==> config.mk <==
export PLATFORM = asap7
export DESIGN_NAME = ifetch_unit
export DESIGN_NICKNAME = d
export VERILOG_FILES = /design/src/rtl/ifetch_unit.sv
export SDC_FILE = /design/constraint.sdc
export NUM_CORES = 1
export LEC_CHECK = 0
export BUFFER_PORTS_ARGS = -buffer_cell BUFx2_ASAP7_75t_R
export CORE_ASPECT_RATIO = 0.7
export CORE_MARGIN = 1
export CORE_UTILIZATION = 45
export CORNER = BC
export DETAILED_ROUTE_END_ITERATION = 8
export MAX_ROUTING_LAYER = M5
export PLACE_DENSITY_LB_ADDON = 0.3
export SYNTH_ARGS = -nofsm -noshare
export SYNTH_HDL_FRONTEND = slang
export SYNTH_SLANG_ARGS = --single-unit
==> constraint.sdc <==
# times in ps, capacitances in fF
create_clock -name clk -period 260 [get_ports clk]
set_input_delay 13 -clock clk [delete_from_list [all_inputs] [get_ports clk]]
set_output_delay 13 -clock clk [all_outputs]
set_load 2 [all_outputs]
==> src/rtl/ifetch_unit.sv <==
// ifetch_unit -- instruction fetch front end.
//
// Issues sequential 16-bit fetches toward instruction memory, keeps at most
// DEPTH words either queued or in flight, and hands them to decode in program
// order together with their byte address. A redirect flushes the queue and
// turns every request still in flight into one that is silently dropped when
// its response returns.
//
// Ports
//   clk, rst_n                 clock, asynchronous active-low reset
//   mem_req/mem_addr/mem_ready fetch request channel toward memory
//   mem_rsp_valid/mem_rsp_data in-order responses from memory
//   inst_valid/inst/inst_pc    queue head toward decode
//   inst_ready                 decode consumes the head
//   redirect/redirect_addr     flush and restart fetch at a new address
//   halt                       stop issuing new fetches
//   busy                       a request is still outstanding
module ifetch_unit #(
    parameter logic [15:0] RESET_PC = 16'h0000,
    parameter int          DEPTH    = 4
) (
    input  logic        clk,
    input  logic        rst_n,
    output logic        mem_req,
    output logic [15:0] mem_addr,
    input  logic        mem_ready,
    input  logic        mem_rsp_valid,
    input  logic [15:0] mem_rsp_data,
    output logic        inst_valid,
    output logic [15:0] inst,
    output logic [15:0] inst_pc,
    input  logic        inst_ready,
    input  logic        redirect,
    input  logic [15:0] redirect_addr,
    input  logic        halt,
    output logic        busy
);

    localparam int CW  = $clog2(DEPTH + 1);
    localparam int CW1 = CW + 1;
    localparam int PW  = (DEPTH > 1) ? $clog2(DEPTH) : 1;
    localparam logic [CW:0]   DEPTH_C = CW1'(DEPTH);
    localparam logic [PW-1:0] LAST    = PW'(DEPTH - 1);

    logic [15:0]   fetch_pc;
    logic [CW-1:0] outstanding;
    logic [CW-1:0] discard;
    logic [CW-1:0] occ;
    logic [PW-1:0] iq_wr, iq_rd;
    logic [PW-1:0] fl_wr, fl_rd;

    logic [15:0] iq_inst [DEPTH];
    logic [15:0] iq_pc   [DEPTH];
    logic [15:0] fl_pc   [DEPTH];

    logic        accept;
    logic        rsp_keep;
    logic        pop;
    logic        has_head;
    logic [CW:0] credit;

    function automatic logic [PW-1:0] ptr_inc(input logic [PW-1:0] p);
        return (p == LAST) ? '0 : p + PW'(1);
    endfunction

    // Queued words plus in-flight requests may never exceed DEPTH, so a
    // response always finds a free queue slot.
    assign credit   = {1'b0, occ} + {1'b0, outstanding};
    // rst_n gates the request so it drops the moment reset is applied.
    assign mem_req  = rst_n && !halt && !redirect && (credit < DEPTH_C);
    assign mem_addr = fetch_pc;
    assign accept   = mem_req && mem_ready;

    // A response is kept only when no older redirect has condemned it and no
    // redirect is flushing the queue in this same cycle.
    assign rsp_keep = mem_rsp_valid && !redirect && (discard == '0);

    assign has_head   = (occ != '0);
    assign inst_valid = has_head && !redirect;
    assign pop        = inst_valid && inst_ready;
    assign inst       = has_head ? iq_inst[iq_rd] : 16'h0000;
    assign inst_pc    = has_head ? iq_pc[iq_rd]   : 16'h0000;
    assign busy       = (outstanding != '0);

    always_ff @(posedge clk or negedge rst_n) begin
        if (!rst_n) begin
            fetch_pc    <= RESET_PC;
            outstanding <= '0;
            discard     <= '0;
            occ         <= '0;
            iq_wr       <= '0;
            iq_rd       <= '0;
            fl_wr       <= '0;
            fl_rd       <= '0;
        end else begin
            // accept and redirect are mutually exclusive (mem_req masks it).
            if (redirect) begin
                fetch_pc <= redirect_addr & 16'hFFFE;
            end else if (accept) begin
                fetch_pc <= fetch_pc + 16'd2;
            end
            if (accept)        fl_wr <= ptr_inc(fl_wr);
            // Every response, kept or dropped, retires its in-flight PC.
            if (mem_rsp_valid) fl_rd <= ptr_inc(fl_rd);

            outstanding <= outstanding + CW'(accept) - CW'(mem_rsp_valid);

            if (redirect) begin
                // Everything still in flight after this cycle is stale.
                discard <= outstanding - CW'(mem_rsp_valid);
                occ     <= '0;
                iq_wr   <= '0;
                iq_rd   <= '0;
            end else begin
                if (mem_rsp_valid && (discard != '0)) discard <= discard - CW'(1);
                if (rsp_keep) iq_wr <= ptr_inc(iq_wr);
                if (pop)      iq_rd <= ptr_inc(iq_rd);
                occ <= occ + CW'(rsp_keep) - CW'(pop);
            end
        end
    end

    // Storage needs no reset: the pointers and occupancy define validity.
    always_ff @(posedge clk) begin
        if (accept) fl_pc[fl_wr] <= fetch_pc;
        if (rsp_keep) begin
            iq_inst[iq_wr] <= mem_rsp_data;
            iq_pc[iq_wr]   <= fl_pc[fl_rd];
        end
    end

endmodule

==> impl_metrics.ini, run 1 <==
[hold_path]
whs_path_depth = 5
timing.hold.worst.class = in -> reg

[logic_synthesis]
ys.warnings.count = 1
synth.cells.most_frequent = 237 x NAND2x1_ASAP7_75t_R, 186 x OA21x2_ASAP7_75t_R, 184 x DFFHQNx1_ASAP7_75t_R
synthesis.area_per_instance_um2 = 0.129
synthesis.instances = 1172
synth_top_area_share_pct = 35.4
synth-seq-cells = 216
synth-seq-area-share_pct = 43.4
synth_cell_type_count = 34
synth_area_leader_cell = DFFHQNx1_ASAP7_75t_R
synth_area_leaders = DFFHQNx1_ASAP7_75t_R 35%, NAND2x1_ASAP7_75t_R 14%, OA21x2_ASAP7_75t_R 13%, DFFASRHQNx1_ASAP7_75t_R 8.0%, OA211x2_ASAP7_75t_R 6.5%
asyncSetResetFlopFracSynth_pct = 14.8
yosys.cell_count.top_type = NAND2x1_ASAP7_75t_R
synthesis.area_um2 = 152
synth_flop_cell = DFFHQNx1_ASAP7_75t_R

[worst_setup_path]
path_delay_family = buffers and inverters
length_in_cells_of_the_worst_reg_to_reg_path = 8
cp.arrival_ps = 234
crit_path_top_delay_cell = DFFASRHQNx1_ASAP7_75t_R
count_of_cell_instances_traversed_by_the_critical_path = 7
setup.worst_path.start_class = flop
critical_path.most_common_cell = BUFx3_ASAP7_75t_R
cp_cell_sequence = BUFx3, BUFx3, BUFx16f, NAND2x1, OA211x2, OA21x2, BUFx2
crit_buf_inv = 4
cp_data_required_time_ps = 247
worstPathMaxFanout = 40
critical_path.max_stage_delay_ps = 44
criticalPathCategory = reg -> out
setup.worst_path.end_class = primary output

[die]
placementRows = 56
chipHeight_um = 17.4
io-pin-count = 90
die_w_um = 23.9
initial_utilization_pct = 45.9
design.core.area_um2 = 331
die-area_um2 = 416

[placed_design]
hpwl_mm = 1.83
buffer_ports.inserted = 86
finalWeightedCongestion = 0.582
place.detailed.instances = 1352

[timing]
slew_violations = 0
actual_slew_at_the_worst_max_slew_pin_ps = 114
period_share_pct = 94.8
report.final.setup_viol = 0
hold_viol = 0
timing.clock.skew_ps = 5.88
maxSlewHeadroom_pct = 64.3
timing.setup.tns_ps = 0
max_freq_mhz = 4060
final_min_period_ps = 247

[cts]
tritoncts = built
clock_latency_ps = 62
clock_path_buffers = 3
cts_sinks = 216
cts_max_level = 1
cts-root-buf = BUFx8_ASAP7_75t_R
clkTransAtPathRegs_ps = 14
numCtsBuffers = 13

[global_routing]
wire_length_of_the_first_global_routing_pass_mm = 4.63
gr-usage-m2_pct = 21.5
m3_usage_pct = 16.2
grt_start_max_net_pins = 81
gr-usage-all-layers_pct = 10.8
gr-max-usage-layer = M2
first_global_vias = 9544
grt_overflow_total = 0
grt_use_m4_pct = 1.34

[pwr]
clkPwrFrac_pct = 16.5
p_per_area_nw_per_um2 = 30800
seq_power_share_pct = 39.9
internal_power_mw = 3.64
netSwitchingPower_mw = 1.76
vdd.ir_drop.worst_v = 0.0106
power_leakage_nw = 116
switching_share_pct = 32.6
report.power.total_mw = 5.39
comb_power_share_pct = 43.6

[final_layout]
final_util_pct = 53.0
area.growth.synth_to_final_pct = 15.6
sequential_cell_area_um2 = 65.8
share_of_layout_cells_above_drive_strength_1_pct = 44.6
footprint_of_the_multi_input_gates_um2 = 74.3
antenna_cells_inserted = 0
fin_nets = 1423
fill_cell_instance_count_of_the_final_layout = 1783
post_layout_cell_count = 1500

[detailed_routing]
detail_route.iter0.violations = 191
num_vias = 10471
drt_drc_violations_left = 0
wl_mm = 2.92
avgViaCountPerCell = 6.98
drt_pre_antenna_iters = 4
route.antenna.remaining_nets = 0
routedWlPerCell_um = 1.94

[flow_run]
maxCapViolCount = 0

[outcome]
outcome = finished, final reports clean
==> flip-flops by register name, summed over array words and instances (netlist names) <==
name / flops
iq_inst: 64
fl_rd: 2
iq_pc: 60
outstanding: 3
discard: 3
iq_wr: 2
fl_pc: 60
fl_wr: 2
occ: 3
mem_addr: 15
iq_rd: 2
==> path summary, 6_finish.rpt <==
path                                        start                  endpoint  slack (ps)
setup / recovery             iq_rd[0]$_DFFE_PN0P_               inst_pc[13]          13
hold / removal                   redirect_addr[5]   mem_addr[5]$_DFFE_PN0P_           2
setup reg to reg                 occ[0]$_DFF_PN0_  outstanding[2]$_DFF_PN0_          18
hold reg to reg            fl_pc[1][15]$_DFFE_PP_    fl_pc[1][15]$_DFFE_PP_          38
max in group asynchronous                   rst_n      iq_wr[1]$_DFFE_PN0P_         196
min in group asynchronous                   rst_n  outstanding[1]$_DFF_PN0_           7
==> logic make-up (layout without fill, tap and decap cells) <==
kind of cell             after synthesis  count (layout)  synth area share (%)
XOR/XNOR                              21              21                  2.22
other                                  2              34                0.0577
adder cells (fa/ha/maj)                2               2                 0.269
buffers and inverters                216             400                  8.27
AO/OA/AOI/OAI                        367             367                  25.4
flip-flops                           216             216                  43.4
AND/OR/NAND/NOR                      348             348                  20.4
==> cell type report <==
cell class,instances,share of cell area (%)
clock buffer,18,2.43
clock inverter,3,0.141
sequential,216,37.5
tap,112,1.86
multi-input combinational,738,42.4
inverter,127,3.18
tie,34,0.848
timing repair buffer,252,11.7
==> power by group through the flow <==
stage                     Sequential [mW]  Clock, mW  Combinational [mW]
after floorplan                      2.17          0                1.84
after global placement               2.18          0                2.19
after detailed placement             2.19          0                2.21
after CTS                            2.15      0.903                2.30
after global routing                 2.17      0.937                2.47
final                                2.15      0.893                2.35
==> what timing repair did <==
action	in CTS	in global routing
endpoints found under the setup margin	0	28
hold buffers	120	1
setup buffers	0	4
gates resized for setup	0	22
endpoints found under the hold margin	119	1
==> stage by stage <==
stage | hold slack, ps | setup WS, ps | instance area [um2]
6_report | 1.56 | 13.4 | 175
5_1_grt | 0.0298 | -1.23 | 175
4_1_cts | 0.0636 | 0.579 | 173
3_5_place_dp | 18.4 | 20.2 | 160
3_3_place_gp | 18.4 | 22.4 | 160
2_1_floorplan | -3.90 | -9.81 | 153
==> cell usage in the layout (no fill, tap or decap), types with 4 or more instances in the layout <==
master / netlist / routed
INVx1_ASAP7_75t_R: 127 / 126
NOR2x1_ASAP7_75t_R: 40 / 40
OR5x1_ASAP7_75t_R: 4 / 4
XNOR2x2_ASAP7_75t_R: 20 / 20
AND2x2_ASAP7_75t_R: 29 / 28
DFFHQNx1_ASAP7_75t_R: 184 / 184
OR3x1_ASAP7_75t_R: 10 / 10
BUFx16f_ASAP7_75t_R: 0 / 12
BUFx2_ASAP7_75t_R: 67 / 211
AO21x1_ASAP7_75t_R: 65 / 65
AND4x1_ASAP7_75t_R: 6 / 6
BUFx3_ASAP7_75t_R: 19 / 30
AND3x1_ASAP7_75t_R: 8 / 8
DFFASRHQNx1_ASAP7_75t_R: 32 / 32
AOI21x1_ASAP7_75t_R: 19 / 19
NAND2x1_ASAP7_75t_R: 237 / 221
BUFx6f_ASAP7_75t_R: 3 / 10
OR4x1_ASAP7_75t_R: 8 / 5
OA21x2_ASAP7_75t_R: 186 / 186
TIEHIx1_ASAP7_75t_R: 1 / 32
OA211x2_ASAP7_75t_R: 84 / 84
NAND2x2_ASAP7_75t_R: 1 / 17
AO32x1_ASAP7_75t_R: 5 / 5
==> tightest hold or removal path, cell delays in order <==
cell,delay [ps]
BUFx2_ASAP7_75t_R,10
BUFx2_ASAP7_75t_R,12
BUFx2_ASAP7_75t_R,12
AO22x1_ASAP7_75t_R,14
BUFx2_ASAP7_75t_R,12
==> routing by layer <==
layer	up-vias	wire [um]
M7	-	0
M6	0	0
M5	0	73
M4	80	204
M3	433	1340
M2	5744	1290
M1	4214	-
Note: power is estimated with default switching activity, not from simulation.
==> run 2: changes to the inputs <==
--- a/config.mk
+++ b/config.mk
@@ -5,7 +5,7 @@
 export SDC_FILE = /design/constraint.sdc
 export NUM_CORES = 1
 export LEC_CHECK = 0
-export BUFFER_PORTS_ARGS = -buffer_cell BUFx2_ASAP7_75t_R
+export BUFFER_PORTS_ARGS = -buffer_cell BUFx3_ASAP7_75t_R
 export CORE_ASPECT_RATIO = 0.7
 export CORE_MARGIN = 1
 export CORE_UTILIZATION = 45
==> run 2 against run 1 <==
Combinational power grew 4%. Largest power group unchanged. Sequential power is essentially flat. Worst hold slack got worse by 0.80 ps. Flip-flop and latch count is the same. Setup slack worse by 11 ps. Register-to-register slack improved by 2 ps. Die area unchanged. Routed wire length is 3.7% higher. Non-clock buffer count increased by 9. Count of clock-buffer cells in the layout is 2 lower. Final area rose by 1.9%.
==> impl_metrics.ini, run 2 (synthesis gave the netlist of run 1 again) <==
[timing]
actual_slew_at_the_worst_max_slew_pin_ps = 130
hold_viol = 0
setup_slack_ps = 2.76
slew_violations = 0
fin_worst_hold_slack_ps = 0.760
final_min_period_ps = 257
rsz0062_at_grt = false
timing.clock.skew_ps = 6.54
maxSlewHeadroom_pct = 59.4
report.final.setup_viol = 0
max_freq_mhz = 3890
timing.setup.tns_ps = 0
period_share_pct = 98.9

[detailed_routing]
wl_mm = 3.02
dr_wl_m4_um = 278
routed_wire_length_on_m3_mm = 1.35
routedWlPerCell_um = 2.00
detail_route.iter0.violations = 243
m2Wirelength_mm = 1.32
drt_drc_violations_left = 0
avgViaCountPerCell = 6.98
num_vias = 10546
top_signal_layer_used = M5
route.antenna.remaining_nets = 0
drt_pre_antenna_iters = 4

[placed_design]
buffer_ports.inserted = 86
place_area_um2 = 161
hpwl_mm = 1.83
finalWeightedCongestion = 0.583
place.detailed.instances = 1352
place_ws_ps = 23.5

[final_layout]
final_cell_area_um2 = 179
area.growth.synth_to_final_pct = 17.9
largest_register_ff_count = 64
post_layout_cell_count = 1510
share_of_layout_cells_above_drive_strength_1_pct = 44.8
largest_registers = iq_inst: 64 flops, fl_pc: 60 flops, iq_pc: 60 flops
mostFrequentLayoutCell = NAND2x1_ASAP7_75t_R
antenna_cells_inserted = 0
largest_register_by_flop_count = iq_inst
fin_nets = 1432
most_used_cells_in_the_layout_excluding_fill_and_tap_cells = 222 x NAND2x1_ASAP7_75t_R, 186 x OA21x2_ASAP7_75t_R, 184 x DFFHQNx1_ASAP7_75t_R

[cts]
clock_path_buffers = 3
clkTransAtPathRegs_ps = 20
cts_max_level = 1
cts_sinks = 216
clock_latency_ps = 64
tritoncts = built
cts-root-buf = BUFx8_ASAP7_75t_R
numCtsBuffers = 13

[worst_setup_path]
setup.worst_path.end_class = primary output
setup.worst_path.start_class = flop
crit_buf_inv = 3
critical_path.max_stage_delay_ps = 56
crit_path_top_delay_cell = DFFASRHQNx1_ASAP7_75t_R
critical_path.most_common_cell = BUFx3_ASAP7_75t_R
path_delay_family = buffers and inverters
cp.arrival_ps = 244
cp_cell_sequence = BUFx3, BUFx16f, NAND2x1, OA211x2, OA21x2, BUFx3
criticalPathCategory = reg -> out
worstPathMaxFanout = 29
cp_data_required_time_ps = 247

[global_routing]
gr-usage-all-layers_pct = 11.1
wire_length_of_the_first_global_routing_pass_mm = 4.76
grt_start_max_net_pins = 63
grt_overflow_total = 0
first_global_vias = 9619

[hold_path]
timing.hold.worst.class = in -> reg

[die]
design.core.area_um2 = 331
chipHeight_um = 17.4
io-pin-count = 90
die-area_um2 = 416
die_w_um = 23.9
placementRows = 56
initial_utilization_pct = 45.9

[flow_run]
maxCapViolCount = 0

[pwr]
power_leakage_nw = 120
p_per_area_nw_per_um2 = 31500
vdd.ir_drop.worst_v = 0.0102

[outcome]
outcome = finished, final reports clean
-- run 2: cell count changes in the layout (fill, tap and decap cells not counted), sizes merged --
cell | before | now
CKINVDC | 0 | 1
BUF | 270 | 277
INV | 130 | 132
-- run 2: per-stage QoR --
| step | total power, mW | util [%] |
|---|---|---|
| floorplan | 4.01 | - |
| global placement | 4.45 | 48.8 |
| detailed placement | 4.46 | 48.8 |
| CTS | 5.57 | 53.4 |
| global route | 5.80 | 54.0 |
| finish | 5.62 | 54.0 |
-- run 2: worst reg2reg max path, delay by kind of cell, from the launching register on --
kind | cells | stage delay, ps
xor+xnor | 3 | 72
simple gates | 3 | 58
flops | 1 | 50
compound gates | 1 | 30
fa+ha+maj | 1 | 19
-- run 2: layout make-up --
class	instances	area, um2
tie	34	1.49
fill	1698	152
tap	112	3.27
multi-input combinational	738	74.2
inverter	127	5.55
clock buffer	16	4.84
timing repair buffer	261	22.8
sequential	216	65.8
clock inverter	6	0.816
-- run 2: path summary, 6_finish.rpt --
path | startpoint | to | slack (ps) | cells past startpoint
max | iq_rd[0]$_DFFE_PN0P_ | inst[4] | 3 | 6
min | mem_rsp_data[13] | iq_inst[2][13]$_DFFE_PP_ | 0.8 | 5
max reg2reg | outstanding[1]$_DFF_PN0_ | outstanding[2]$_DFF_PN0_ | 20 | 8
min reg2reg | fl_pc[1][10]$_DFFE_PP_ | fl_pc[1][10]$_DFFE_PP_ | 38 | 1
max in group asynchronous | rst_n | iq_wr[0]$_DFFE_PN0P_ | 199 | 7
min in group asynchronous | rst_n | occ[2]$_DFF_PN0_ | 4 | 6
-- run 2: timing repair --
| action | 4_1_cts | 5_1_grt |
|---|---|---|
| hold buffers | 125 | 3 |
| cloned | 1 | 4 |
| setup buffers | 1 | 3 |
| pin swaps | 0 | 13 |
| endpoints found under the setup margin | 13 | 16 |
| endpoints found under the hold margin | 121 | 6 |
| resized for setup | 2 | 15 |
-- run 2: where the power goes --
part,leakage (nW),total (mW),switching (mW),internal (mW)
combinational,86.9,2.45,1.06,1.40
clock,5.35,1.02,0.474,0.549
sequential,28.2,2.15,0.282,1.87
total,120,5.62,1.81,3.81
-- run 2: metal layers --
metal	vias up	GRT usage (%)
M7	-	-
M6	0	-
M5	0	1.43
M4	79	1.35
M3	505	16.1
M2	5729	22.9
M1	4233	-
==> run 3: changes to the inputs <==
--- a/config.mk
+++ b/config.mk
@@ -8,7 +8,7 @@
 export BUFFER_PORTS_ARGS = -buffer_cell BUFx3_ASAP7_75t_R
 export CORE_ASPECT_RATIO = 0.7
 export CORE_MARGIN = 1
-export CORE_UTILIZATION = 45
+export CORE_UTILIZATION = 55
 export CORNER = BC
 export DETAILED_ROUTE_END_ITERATION = 8
 export MAX_ROUTING_LAYER = M5
==> run 3 against run 2 <==
The run now ends with setup timing unresolved. Final area increased by 0.41%. Clock power increased by 4%. Global-route usage increased by 2.3 points. Setup slack got worse by 4.1 ps. Critical path type unchanged. Critical endpoint is now inst[2].
==> impl_metrics.ini, run 3 (synthesis gave the netlist of run 1 again) <==
[outcome]
outcome = finished with violations
violated_checks = setup timing

[timing]
timing.setup.tns_ps = -3.47
timing.clock.skew_ps = 5.77
period_share_pct = 101
hold_viol = 0
setup_slack_ps = -1.33
maxSlewHeadroom_pct = 66.6
report.final.setup_viol = 3
final_min_period_ps = 261
max_freq_mhz = 3830
fin_worst_hold_slack_ps = 2.93
actual_slew_at_the_worst_max_slew_pin_ps = 107
slew_violations = 0

[pwr]
netSwitchingPower_mw = 1.76
vdd.ir_drop.worst_v = 0.00916
comb_power_share_pct = 42.8
switching_share_pct = 31.5
seq_power_share_pct = 38.3
internal_power_mw = 3.84
p_per_area_nw_per_um2 = 31200
clkPwrFrac_pct = 18.9
report.power.total_mw = 5.60
power_leakage_nw = 118

[die]
chipHeight_um = 15.9
design.core.area_um2 = 273
placementRows = 51
die-area_um2 = 347
io-pin-count = 90
initial_utilization_pct = 55.6
die_w_um = 21.8

[global_routing]
grt_overflow_total = 0
wire_length_of_the_first_global_routing_pass_mm = 4.75
grt_start_max_net_pins = 63
first_global_vias = 9925
gr-usage-all-layers_pct = 13.4

[final_layout]
fill_cell_instance_count_of_the_final_layout = 1418
largest_register_by_flop_count = iq_inst
most_used_cells_in_the_layout_excluding_fill_and_tap_cells = 237 x NAND2x1_ASAP7_75t_R, 186 x OA21x2_ASAP7_75t_R, 184 x DFFHQNx1_ASAP7_75t_R
largest_registers = iq_inst: 64 flops, fl_pc: 60 flops, iq_pc: 60 flops
area.growth.synth_to_final_pct = 18.3
mostFrequentLayoutCell = NAND2x1_ASAP7_75t_R
share_of_layout_cells_above_drive_strength_1_pct = 45.8
fin_nets = 1474
largest_register_ff_count = 64
final_util_pct = 65.8
antenna_cells_inserted = 0

[detailed_routing]
routedWlPerCell_um = 1.91
detail_route.iter0.violations = 219
avgViaCountPerCell = 6.96
num_vias = 10802
routed_wire_length_on_m3_mm = 1.33
drt_pre_antenna_iters = 4
wl_mm = 2.96
route.antenna.remaining_nets = 0
m2Wirelength_mm = 1.24
dr_wl_m4_um = 306
drt_drc_violations_left = 0

[worst_setup_path]
criticalPathCategory = reg -> out
timing.reg2reg.setup_slack_ps = 18
cp_data_required_time_ps = 247
setup.worst_path.start_class = flop
setup.worst_path.end_class = primary output
worstPathMaxFanout = 38
cp.arrival_ps = 248

[cts]
tritoncts = built
cts-root-buf = BUFx4_ASAP7_75t_R
clock_path_buffers = 3
numCtsBuffers = 24
cts_sinks = 216
clock_latency_ps = 71
clkTransAtPathRegs_ps = 13
cts_max_level = 1

[placed_design]
hpwl_mm = 1.81
finalWeightedCongestion = 0.590
buffer_ports.inserted = 86

[hold_path]
timing.hold.worst.class = in -> reg

[flow_run]
maxCapViolCount = 0
run 3: worst paths after layout:
path                                        from                  endpoint  cells after the start
min reg2reg                fl_pc[1][9]$_DFFE_PP_     fl_pc[1][9]$_DFFE_PP_                      1
max in group asynchronous                  rst_n      fl_rd[0]$_DFFE_PN0P_                      7
max reg2reg                     occ[0]$_DFF_PN0_  outstanding[2]$_DFF_PN0_                      8
min                             redirect_addr[5]   mem_addr[5]$_DFFE_PN0P_                      6
min in group asynchronous                  rst_n          occ[0]$_DFF_PN0_                      7
max                         iq_rd[0]$_DFFE_PN0P_                   inst[2]                      6
run 3: metrics by stage:
| stage | setup WS [ps] | std cells | instance area (um2) |
|---|---|---|---|
| after floorplan | -9.81 | 1204 | 153 |
| after global placement | 22.8 | 1343 | 161 |
| after detailed placement | 21.6 | 1343 | 161 |
| after CTS | 1.09 | 1551 | 179 |
| after global routing | -3.05 | 1553 | 179 |
| final | -1.33 | 1553 | 179 |
run 3: power groups by stage:
stage	logic [mW]	clock network [mW]	registers (mW)
2_1_floorplan	1.84	0	2.17
3_3_place_gp	2.24	0	2.18
3_5_place_dp	2.26	0	2.19
4_1_cts	2.39	1.06	2.15
5_1_grt	2.51	1.11	2.16
6_report	2.40	1.06	2.15
run 3: repair_timing:
item,CTS,global route
hold endpoints to repair,128,0
setup buffers,0,1
cloned,0,1
hold buffers,164,0
resized for setup,2,8
setup endpoints to repair,9,31
run 3: per-layer routing:
layer	vias to the layer above	part of all wire (%)	GRT usage [%]
M7	-	0	-
M6	0	0	-
M2	5818	42	26.6
M4	94	10	1.94
M5	0	2.7	1.66
M3	562	45	19.9
M1	4328	-	-
run 3: layout make-up:
cell class | count | area (um2) | share of cell area, %
Tap cell | 102 | 2.97 | 1.66
Clock inverter | 1 | 0.0729 | 0.0406
Sequential cell | 216 | 65.8 | 36.7
Multi-Input combinational cell | 738 | 73.3 | 40.9
Clock buffer | 43 | 6.43 | 3.58
Timing Repair Buffer | 292 | 23.8 | 13.3
Tie cell | 34 | 1.49 | 0.829
Inverter | 127 | 5.55 | 3.10
run 3: worst max-delay path, stage by stage, from the launching register on:
cell and delay (ps):
DFFASRHQNx1_ASAP7_75t_R 39, BUFx3_ASAP7_75t_R 20, BUFx6f_ASAP7_75t_R 19, NAND2x1_ASAP7_75t_R 22
OA211x2_ASAP7_75t_R 23, OA21x2_ASAP7_75t_R 16, BUFx3_ASAP7_75t_R 13
